### config.mk
export PLATFORM = asap7
export DESIGN_NAME = activation_interpolator
export DESIGN_NICKNAME = d
export VERILOG_FILES = /design/src/rtl/activation_interpolator.sv
export SDC_FILE = /design/constraint.sdc
export NUM_CORES = 1
export LEC_CHECK = 0
export BUFFER_PORTS_ARGS = -buffer_cell BUFx2_ASAP7_75t_R
export CAP_MARGIN = 25
export CORE_UTILIZATION = 40
export CORNER = TC
export CTS_CLUSTER_DIAMETER = 40
export DETAILED_ROUTE_END_ITERATION = 10
export GPL_ROUTABILITY_DRIVEN = 0
export GPL_TIMING_DRIVEN = 0
export PLACE_DENSITY = 0.66
export RECOVER_POWER = 25
export SYNTH_ARGS = -nofsm -noshare
export SYNTH_HDL_FRONTEND = slang
export SYNTH_SLANG_ARGS = --single-unit
### constraint.sdc
# times in ps, capacitances in fF
create_clock -name clk -period 880 [get_ports clk]
set_input_delay 88 -clock clk [delete_from_list [all_inputs] [get_ports clk]]
set_output_delay 88 -clock clk [all_outputs]
set_load 2 [all_outputs]
### src/rtl/activation_interpolator.sv
// activation_interpolator: three-stage valid/ready pipeline that drives a
// 16-entry activation LUT from the integer bits of x and linearly
// interpolates between base and next entries using x's fraction bits.
module activation_interpolator #(
  parameter  int DATA_W = 8,
  parameter  int FRAC_W = 4,
  localparam int ADDR_W = DATA_W - FRAC_W
) (
  input  logic                     clk,
  input  logic                     rst,
  input  logic                     in_valid,
  output logic                     in_ready,
  input  logic        [DATA_W-1:0] in_data,
  output logic        [ADDR_W-1:0] lut_addr,
  input  logic signed [DATA_W-1:0] lut_base,
  input  logic signed [DATA_W-1:0] lut_next,
  output logic                     out_valid,
  input  logic                     out_ready,
  output logic signed [DATA_W-1:0] out_data,
  output logic                     busy
);

  localparam int DIFF_W = DATA_W + 1;
  localparam int PROD_W = DATA_W + FRAC_W + 2;
  localparam int SUM_W  = DATA_W + 2;

  logic                     en;

  logic                     v1_q, v1_d;
  logic        [ADDR_W-1:0] addr_q, addr_d;
  logic        [FRAC_W-1:0] frac1_q, frac1_d;

  logic                     v2_q, v2_d;
  logic signed [DATA_W-1:0] base_q, base_d;
  logic        [FRAC_W-1:0] frac2_q, frac2_d;
  logic signed [DIFF_W-1:0] diff_q, diff_d;

  logic                     out_valid_q, out_valid_d;
  logic signed [DATA_W-1:0] out_data_q, out_data_d;

  logic signed [PROD_W-1:0] diff_ext;
  logic signed [PROD_W-1:0] frac_ext;
  logic signed [PROD_W-1:0] prod;
  logic signed [PROD_W-1:0] shifted;
  logic signed [SUM_W-1:0]  sum;
  logic                     in_range;
  logic signed [DATA_W-1:0] sat_sum;

  // Whole pipeline advances together; it freezes only when the output is stalled.
  always_comb begin
    en = ~(out_valid_q & ~out_ready);
  end

  // Stage-3 arithmetic: floor-interpolate, widen, then clamp to DATA_W signed.
  always_comb begin
    diff_ext = PROD_W'(diff_q);
    frac_ext = PROD_W'({1'b0, frac2_q});
    prod     = diff_ext * frac_ext;
    shifted  = prod >>> FRAC_W;
    sum      = SUM_W'(base_q) + SUM_W'(shifted);
    in_range = (&sum[SUM_W-1:DATA_W-1]) | ~(|sum[SUM_W-1:DATA_W-1]);
    if (in_range) begin
      sat_sum = sum[DATA_W-1:0];
    end else if (sum[SUM_W-1]) begin
      sat_sum = {1'b1, {(DATA_W-1){1'b0}}};
    end else begin
      sat_sum = {1'b0, {(DATA_W-1){1'b1}}};
    end
  end

  // Next-state for all stages; data registers load only behind a valid.
  always_comb begin
    v1_d        = v1_q;
    addr_d      = addr_q;
    frac1_d     = frac1_q;
    v2_d        = v2_q;
    base_d      = base_q;
    frac2_d     = frac2_q;
    diff_d      = diff_q;
    out_valid_d = out_valid_q;
    out_data_d  = out_data_q;
    if (en) begin
      v1_d = in_valid;
      if (in_valid) begin
        addr_d  = in_data[DATA_W-1:FRAC_W];
        frac1_d = in_data[FRAC_W-1:0];
      end
      v2_d = v1_q;
      if (v1_q) begin
        base_d  = lut_base;
        frac2_d = frac1_q;
        diff_d  = DIFF_W'(lut_next) - DIFF_W'(lut_base);
      end
      out_valid_d = v2_q;
      if (v2_q) begin
        out_data_d = sat_sum;
      end
    end
  end

  // Pipeline registers with asynchronous clear.
  always_ff @(posedge clk or posedge rst) begin
    if (rst) begin
      v1_q        <= 1'b0;
      addr_q      <= '0;
      frac1_q     <= '0;
      v2_q        <= 1'b0;
      base_q      <= '0;
      frac2_q     <= '0;
      diff_q      <= '0;
      out_valid_q <= 1'b0;
      out_data_q  <= '0;
    end else begin
      v1_q        <= v1_d;
      addr_q      <= addr_d;
      frac1_q     <= frac1_d;
      v2_q        <= v2_d;
      base_q      <= base_d;
      frac2_q     <= frac2_d;
      diff_q      <= diff_d;
      out_valid_q <= out_valid_d;
      out_data_q  <= out_data_d;
    end
  end

  assign in_ready  = en;
  assign lut_addr  = addr_q;
  assign out_valid = out_valid_q;
  assign out_data  = out_data_q;
  assign busy      = v1_q | v2_q | out_valid_q;

endmodule
==> impl_metrics.env, run 1 <==
export IMPL_grt_max_degree=17
export IMPL_die_w_um=13.4
export IMPL_finalMaxSlewViolations=0
export IMPL_drv_cap=0
export IMPL_coreArea_um2=129
export IMPL_cpPeakStageDelay_ps=64
export IMPL_n_antenna_cell=0
export IMPL_violations="setup timing"
export IMPL_die_area_um2=181
export IMPL_path_clk_slew_ps=26
export IMPL_ys_warn_count=1
export IMPL_grt_total_usage_pct=6.48
export IMPL_via_per_inst=5.94
export IMPL_drc=0
export IMPL_yosysUniqueCellTypes=37
export IMPL_syn_area_per_cell_um2=0.134
export IMPL_vias=3481
export IMPL_hp_class="in -> async"
export IMPL_netlist_instances=392
export IMPL_status="complete, but fails checks"
export IMPL_cts_root_buf="BUFx4"
export IMPL_crit_arrival_ps=938
export IMPL_synth_ff_latch_count=40
export IMPL_critPathCaptureType="flop"
export IMPL_crit_required_ps=931
export IMPL_final_cells=586
export IMPL_cts_tree="done"
export IMPL_drive_above_1_share_pct=44.2
export IMPL_ys_flop_type="DFFASRHQNx1"
export IMPL_io_pins=43
export IMPL_die_y_um=13.4
export IMPL_synthesis_area_um2=52.3
export IMPL_initial_core_util_pct=40.5
export IMPL_ys_seq_area_share_pct=29.0
export IMPL_fin_skew_ps=3.85
export IMPL_grt_pass1_vias=3386
export IMPL_rsz0062_at_grt="true"
export IMPL_layout_common_cells="BUFx2 (58), INVx1 (57), DFFASRHQNx1 (40), TIEHIx1 (40), NOR2x1 (35)"
export IMPL_fin_crit_sh_pct=101
export IMPL_setup_violations=7
export IMPL_drt_iter0_markers=45
export IMPL_dp_cells=559
export IMPL_final_antenna_net_count=0
export IMPL_synth_async_reset_ratio_pct=100
export IMPL_hpwl_um=770
export IMPL_grt_pass1_wl_um=1530
export IMPL_nets=551
export IMPL_gr_total_overflow=0
export IMPL_crit_top_cell="FAx1"
export IMPL_cts_buffers=5
export IMPL_slowest_stage="DFFASRHQNx1"
export IMPL_insertion_delay_ps=58
export IMPL_timing_final_ws_setup_ps=-7.21
export IMPL_ctsHtreeMaxLevel=2
export IMPL_wl_per_cell_um=1.55
export IMPL_worst_pin_slew_ps=101
export IMPL_areaGrowthSynthToFinish_pct=19.4
export IMPL_clockBufferDepth=2
export IMPL_startpoint_type="flop"
export IMPL_period_minus_slack_ps=887
export IMPL_hold_violations=0
export IMPL_row_count=42
export IMPL_fmax_mhz=1130
export IMPL_drt_wl_total_um=910
export IMPL_layout_commonest_cell="BUFx2"
export IMPL_slew_headroom_pct=68.6
export IMPL_io_buffers=42
export IMPL_cp_max_fo=7
export IMPL_clkSinkCount=40
export IMPL_path_class="reg -> reg"
export IMPL_firstDrtPassIters=4
-- synthesized netlist by cell type (2+ instances only) --
cell type / number / area [um2]
OR2x2: 13 / 1.14
AO21x1: 10 / 0.875
OA22x2: 2 / 0.292
NAND2x1: 24 / 2.10
AND4x1: 2 / 0.204
OAI22x1: 2 / 0.292
OA21x2: 31 / 3.16
AND2x2: 16 / 1.40
MAJx2: 18 / 2.36
OA211x2: 3 / 0.350
OR4x1: 2 / 0.204
AND3x2: 2 / 0.204
BUFx2: 17 / 1.24
AOI221x1: 7 / 1.43
AO32x1: 2 / 0.233
INVx1: 59 / 2.58
OAI21x1: 6 / 0.700
AO22x1: 2 / 0.262
BUFx4f: 2 / 0.233
AND3x1: 3 / 0.262
OR3x1: 13 / 1.14
XNOR2x2: 23 / 3.69
FAx1: 22 / 4.49
AOI21x1: 7 / 0.816
NOR2x1: 36 / 3.15
AOI211x1: 3 / 0.525
XOR2x2: 14 / 2.25
DFFASRHQNx1: 40 / 15.2
BUFx6f: 3 / 0.437
-- registers in the layout (all words and copies together), names as in the netlist --
register and count:
frac1_q 4, out_valid 1, out_data 8, lut_addr 4
base_q 8, v2_q 1, frac2_q 4, v1_q 1
diff_q 9
-- worst paths after layout --
path | from | to | slack [ps] | depth (start not counted)
setup / recovery | frac2_q[2] | out_data[0] | -7 | 31
setup reg to reg | frac2_q[2] | out_data[0] | -7 | 31
min in group clk | in_data[5] | lut_addr[1] | 50 | 2
hold reg to reg | frac1_q[3] | frac1_q[3] | 70 | 2
hold / removal | rst | out_valid | 42 | 2
max in group asynchronous | rst | out_data[6] | 750 | 3
-- critical path: cells and delay by family, from the launching register on --
family                     cells  cell delay [ps]
AOI/OAI and AO/OA              2               42
buffers and inverters          9              150
DFF                            1               64
xor gates and xnor gates       2               81
adders and majority gates     11              369
and+or+nand+nor                7              171
-- cells by family after synthesis --
logic type / synth area share (%)
and+or+nand+nor: 19.3
buffers and inverters: 8.75
AOI/OAI and AO/OA: 18.1
adders and majority gates: 13.1
DFF: 29.0
xor gates and xnor gates: 11.7
other: 0.0836
-- final cells by class --
type	count	area, um2
multi-input cells	269	32.6
inverters	59	2.61
fillers	683	66.7
clock buffers	6	0.685
well taps	84	2.45
tie cells	40	1.75
plain buffers	23	2.10
clock inverters	2	0.175
repair buffers	63	4.93
flip-flops and latches	40	15.2
-- timing repair --
action,in CTS,in global routing
gates resized for setup,2,0
setup buffers,15,4
pin swaps,15,1
setup endpoints to repair,7,7
hold buffers,0,0
-- routing by layer --
layer | vias to the layer above | GRT usage [%] | routed length (um)
M1 | 1383 | - | -
M2 | 1946 | 13.6 | 334
M3 | 131 | 14.3 | 488
M4 | 21 | 2.26 | 69
M5 | 0 | 1.07 | 18
M6 | 0 | 0 | 0
M7 | - | 0 | 0
-- stage by stage --
step	hold WS, ps	area (um2)	util [%]	setup WS [ps]	TNS, ps
2_1_floorplan	67.1	54.2	-	-28.5	-194
3_3_place_gp	70.9	59.7	46.2	-77.3	-534
3_5_place_dp	71.9	60.1	46.5	-86.8	-602
4_1_cts	45.4	62.3	48.2	-15.6	-92.2
5_1_grt	42.2	62.5	48.4	-47.4	-323
6_report	42.0	62.5	48.4	-7.21	-39.0
Power of run 1 is not shown: default switching activity piles up to over one toggle a cycle in this logic, so the estimate is an artifact.
==> inputs of run 2 (changes only) <==
- CORE_UTILIZATION: 40 -> 45
- PLACE_DENSITY: 0.66 -> 0.69
==> impl_metrics.env, run 2 (synthesis gave the netlist of run 1 again) <==
export IMPL_final_antenna_net_count=0
export IMPL_die_area_um2=163
export IMPL_rsz0062_at_grt="true"
export IMPL_path_depth=29
export IMPL_drive_above_1_share_pct=44.5
export IMPL_grt_pass1_vias=3499
export IMPL_nets=550
export IMPL_slew_headroom_pct=69.0
export IMPL_hold_buffers=0
export IMPL_cts_buffers=5
export IMPL_cp_max_fo=7
export IMPL_drc=0
export IMPL_hp_class="in -> async"
export IMPL_layout_common_cells="BUFx2 (57), INVx1 (56), DFFASRHQNx1 (40), TIEHIx1 (40), NOR2x1 (34)"
export IMPL_grt_total_usage_pct=7.26
export IMPL_fmax_mhz=1120
export IMPL_finalMaxSlewViolations=0
export IMPL_path_clk_slew_ps=26
export IMPL_drv_cap=0
export IMPL_fin_skew_ps=3.52
export IMPL_cp_endpoint="out_data[0]"
export IMPL_path_class="reg -> reg"
export IMPL_path_delay_family="adder cells"
export IMPL_setup_violations=7
export IMPL_cp_num_buf_inv=7
export IMPL_crit_arrival_ps=931
export IMPL_drt_iter0_markers=38
export IMPL_drt_wl_total_um=917
export IMPL_clkSinkCount=40
export IMPL_top_usage_layer="M3"
export IMPL_crit_top_cell="FAx1"
export IMPL_timing_rr_end="out_data[0]"
export IMPL_die_y_um=12.8
export IMPL_clockBufferDepth=2
export IMPL_largest_reg_flops=9
export IMPL_slowest_stage="FAx1"
export IMPL_crit_required_ps=919
export IMPL_vias=3522
export IMPL_die_w_um=12.8
export IMPL_wl_per_cell_um=1.58
export IMPL_ctsHtreeMaxLevel=2
export IMPL_final_util_pct=55.3
export IMPL_row_count=39
export IMPL_grt_m2_usage_pct=15.5
export IMPL_worst_pin_slew_ps=99.2
export IMPL_r2r_start="frac2_q[2]"
export IMPL_io_pins=43
export IMPL_fin_crit_sh_pct=101
export IMPL_grt_max_degree=16
export IMPL_hpwl_um=771
export IMPL_crit_start="frac2_q[2]"
export IMPL_cts_root_buf="BUFx4"
export IMPL_rr_worst_depth=29
export IMPL_grt_pass1_wl_um=1570
export IMPL_insertion_delay_ps=57
export IMPL_layout_commonest_cell="BUFx2"
export IMPL_regMostFlops="diff_q"
export IMPL_startpoint_type="flop"
export IMPL_initial_core_util_pct=46.3
export IMPL_via_per_inst=6.08
export IMPL_cts_tree="done"
export IMPL_grt_m4_usage_pct=2.02
export IMPL_hold_violations=0
export IMPL_areaGrowthSynthToFinish_pct=19.6
export IMPL_grt_use_m3_pct=16.0
export IMPL_firstDrtPassIters=3
export IMPL_dpl_cell_area_um2=59.9
export IMPL_coreArea_um2=113
export IMPL_critPathCaptureType="flop"
export IMPL_n_antenna_cell=0
export IMPL_post_route_cell_area_um2=62.6
export IMPL_timing_final_ws_setup_ps=-11.9
export IMPL_gr_total_overflow=0
export IMPL_cpPeakStageDelay_ps=71
export IMPL_status="complete, but fails checks"
export IMPL_io_buffers=42
export IMPL_post_place_ws_ps=-86.6
export IMPL_period_minus_slack_ps=892
export IMPL_violations="setup timing"
export IMPL_rrSetupSlack_ps=-12
[run 2: worst register-to-register path: cells and delay by family, from the launching register on]
family | cells | stage delay, ps
xor gates and xnor gates | 2 | 80
DFF | 1 | 63
adders and majority gates | 10 | 379
buffers and inverters | 7 | 112
and+or+nand+nor | 7 | 178
AOI/OAI and AO/OA | 3 | 61
[run 2: area by class of cell]
type                    instances  area, um2
flip-flops and latches         40       15.2
clock inverters                 2      0.175
tie cells                      40       1.75
inverters                      59       2.62
well taps                      78       2.27
clock buffers                   6      0.685
repair buffers                 62       4.91
fillers                       610       50.5
plain buffers                  23       2.36
multi-input cells             269       32.7
[run 2: repair_timing]
| item | 4_1_cts | 5_1_grt |
|---|---|---|
| gates resized for setup | 9 | 0 |
| setup buffers | 14 | 4 |
| setup endpoints to repair | 7 | 7 |
| pin swaps | 14 | 5 |
[run 2: how the worst min path moves through the flow]
stage,to,slack [ps]
3_3_place_gp,frac1_q[1],71
5_1_grt,out_valid,47
6_report,out_valid,47
4_1_cts,out_valid,49
2_1_floorplan,out_valid,67
3_5_place_dp,frac1_q[3],71
[run 2: per-stage QoR]
step           instances  hold WS, ps  setup TNS, ps
2_1_floorplan        431         67.1           -194
3_3_place_gp         551         70.7           -554
3_5_place_dp         553         71.5           -604
4_1_cts              575         49.0           -117
5_1_grt              579         47.2           -386
6_report             579         46.7          -71.6
[run 2: layer usage]
metal  vias up  wire, um
M7           -         0
M6           0         0
M5           0        21
M4          23        60
M3         132       488
M2        1983       347
M1        1384         -
Power of run 2 is left out for the same reason.
==> inputs of run 3 (changes only) <==
- ABC_AREA: unset -> 1
- BUFFER_PORTS_ARGS: -buffer_cell BUFx2_ASAP7_75t_R -> -buffer_cell BUFx4_ASAP7_75t_R
==> impl_metrics.env, run 3 <==
export IMPL_yosysUniqueCellTypes=36
export IMPL_hpwl_um=776
export IMPL_row_count=40
export IMPL_path_clk_slew_ps=26
export IMPL_drt_wl_total_um=927
export IMPL_layout_common_cells="INVx1 (84), NOR2x1 (82), BUFx4 (47), DFFASRHQNx1 (40), TIEHIx1 (40)"
export IMPL_cts_tree="done"
export IMPL_n_fill_cell=679
export IMPL_synth_async_reset_ratio_pct=100
export IMPL_die_area_um2=173
export IMPL_fin_skew_ps=5.16
export IMPL_drv_cap=0
export IMPL_period_minus_slack_ps=853
export IMPL_status="finished clean"
export IMPL_areaGrowthSynthToFinish_pct=20.4
export IMPL_hold_violations=0
export IMPL_rsz0062_at_grt="true"
export IMPL_netlist_instances=449
export IMPL_fmax_mhz=1170
export IMPL_cts_root_buf="BUFx4"
export IMPL_vias=3673
export IMPL_grt_pass1_wl_um=1640
export IMPL_grt_pass1_vias=3677
export IMPL_synth_largest_area_cell="DFFASRHQNx1"
export IMPL_wl_per_cell_um=1.44
export IMPL_hp_class="in -> async"
export IMPL_synth_ff_latch_count=40
export IMPL_final_antenna_net_count=0
export IMPL_crit_required_ps=919
export IMPL_synthesis_area_um2=55.8
export IMPL_cts_buffers=5
export IMPL_slew_headroom_pct=55.0
export IMPL_grt_max_degree=33
export IMPL_layout_commonest_cell="INVx1"
export IMPL_ys_warn_count=1
export IMPL_yosys_area_top_type_share_pct=27.2
export IMPL_insertion_delay_ps=59
export IMPL_via_per_inst=5.72
export IMPL_die_y_um=13.1
export IMPL_initial_core_util_pct=46.7
export IMPL_drt_iter0_markers=77
export IMPL_cp_max_fo=7
export IMPL_ctsHtreeMaxLevel=2
export IMPL_n_antenna_cell=0
export IMPL_clockBufferDepth=2
export IMPL_syn_area_per_cell_um2=0.124
export IMPL_startpoint_type="flop"
export IMPL_synth_common_cells="INVx1 (84), NOR2x1 (84), DFFASRHQNx1 (40)"
export IMPL_worst_pin_slew_ps=144
export IMPL_ys_flop_type="DFFASRHQNx1"
export IMPL_coreArea_um2=120
export IMPL_firstDrtPassIters=2
export IMPL_finalMaxSlewViolations=0
export IMPL_hold_buffers=0
export IMPL_drc=0
export IMPL_yosys_top_cells_area="DFFASRHQNx1 (27%), NOR2x1 (13%), FAx1 (8.0%)"
export IMPL_drive_above_1_share_pct=27.0
export IMPL_crit_arrival_ps=893
export IMPL_setup_violations=0
export IMPL_final_util_pct=56.2
export IMPL_io_buffers=42
export IMPL_clkSinkCount=40
export IMPL_largest_reg_flops=9
export IMPL_die_w_um=13.1
export IMPL_ys_seq_area_share_pct=27.2
export IMPL_gr_total_overflow=0
export IMPL_io_pins=43
export IMPL_grt_total_usage_pct=7.02
export IMPL_regMostFlops="diff_q"
export IMPL_path_class="reg -> reg"
export IMPL_nets=611
export IMPL_fin_crit_sh_pct=97.0
export IMPL_critPathCaptureType="flop"
## run 3: cell types whose count changed after synthesis, moves of 5 or more
cell      change
NOR2x1       +48
OA21x2       -26
INVx1        +25
AO21x1       +24
OAI21x1      +21
AOI21x1      +17
MAJx2        -17
XNOR2x2      -16
OR2x2        -10
BUFx2         -9
XOR2x2        +8
AOI221x1      -7
OR3x1         -7
XOR2x1        +5
## run 3: cell families (layout without fill, tap and decap cells)
group / Yosys count / count (layout) / share of synthesized area [%]
compound gates: 100 / 100 / 19.2
xor+xnor: 37 / 37 / 10.8
fa+ha+maj: 23 / 23 / 8.28
buf+inv: 100 / 174 / 9.92
flops: 40 / 40 / 27.2
other cells: 1 / 40 / 0.0783
simple gates: 148 / 148 / 24.5
## run 3: timing repair
| action | CTS | global route |
|---|---|---|
| resized for setup | 1 | 0 |
| endpoints found under the setup margin | 7 | 7 |
| pin swaps | 9 | 10 |
| endpoints found under the hold margin | 0 | 0 |
| setup buffers | 19 | 4 |
## run 3: path summary, 6_finish.rpt
check	startpoint	end	slack [ps]	depth (start not counted)
max	frac2_q[2]	out_data[0]	27	27
min	rst	out_data[5]	48	2
max reg2reg	frac2_q[2]	out_data[0]	27	27
min reg2reg	v2_q	out_valid	60	1
max in group asynchronous	rst	base_q[4]	720	3
min in group clk	in_data[1]	frac1_q[1]	52	2
## run 3: final cells by class
| cell class | instances | area [um2] | share of cell area [%] |
|---|---|---|---|
| Multi-Input combinational cell | 308 | 35.3 | 52.4 |
| Clock inverter | 3 | 0.277 | 0.412 |
| Timing Repair Buffer | 66 | 6.37 | 9.48 |
| Tie cell | 40 | 1.75 | 2.60 |
| Tap cell | 80 | 2.33 | 3.47 |
| Buffer | 15 | 1.84 | 2.73 |
| Sequential cell | 40 | 15.2 | 22.6 |
| Inverter | 85 | 3.73 | 5.55 |
| Clock buffer | 5 | 0.510 | 0.759 |
## run 3: per-layer routing
metal	vias to the layer above	track usage, %	wire (um)
M5	0	1.51	19
M4	24	1.97	54
M3	125	15.8	515
M6	0	0	0
M7	-	0	0
M1	1502	-	-
M2	2022	14.5	338
## run 3: worst max-delay path, cell delays in order, from the launching register on
cell and delay (ps):
DFFASRHQNx1 68, BUFx6f 26, NOR2x2 11, XOR2x2 30
XOR2x2 36, FAx1 54, OR3x1 38, NOR2x1 13
AO32x1 30, FAx1 25, INVx1 24, FAx1 45
INVx1 21, FAx1 26, INVx1 18, FAx1 36
FAx1 33, AO21x1 29, OA21x2 26, AO221x2 35
AND2x4 20, FAx1 54, BUFx3 34, NOR3x1 16
OAI21x1 14, NAND2x1 18, AOI21x1 31, AOI21x1 20
## run 3: metrics by stage
step	hold slack [ps]	std cells	setup slack, ps	area (um2)	setup TNS [ps]
after detailed placement	63.6	611	-97.3	64.6	-677
after global routing	48.1	642	-4.59	67.2	-26.4
final	48.2	642	26.7	67.2	0
after floorplan	59.4	488	-28.5	57.7	-200
after CTS	38.5	638	0.163	67.1	0
after global placement	63.3	610	-83.3	64.3	-579
Power of run 3 is left out for the same reason.
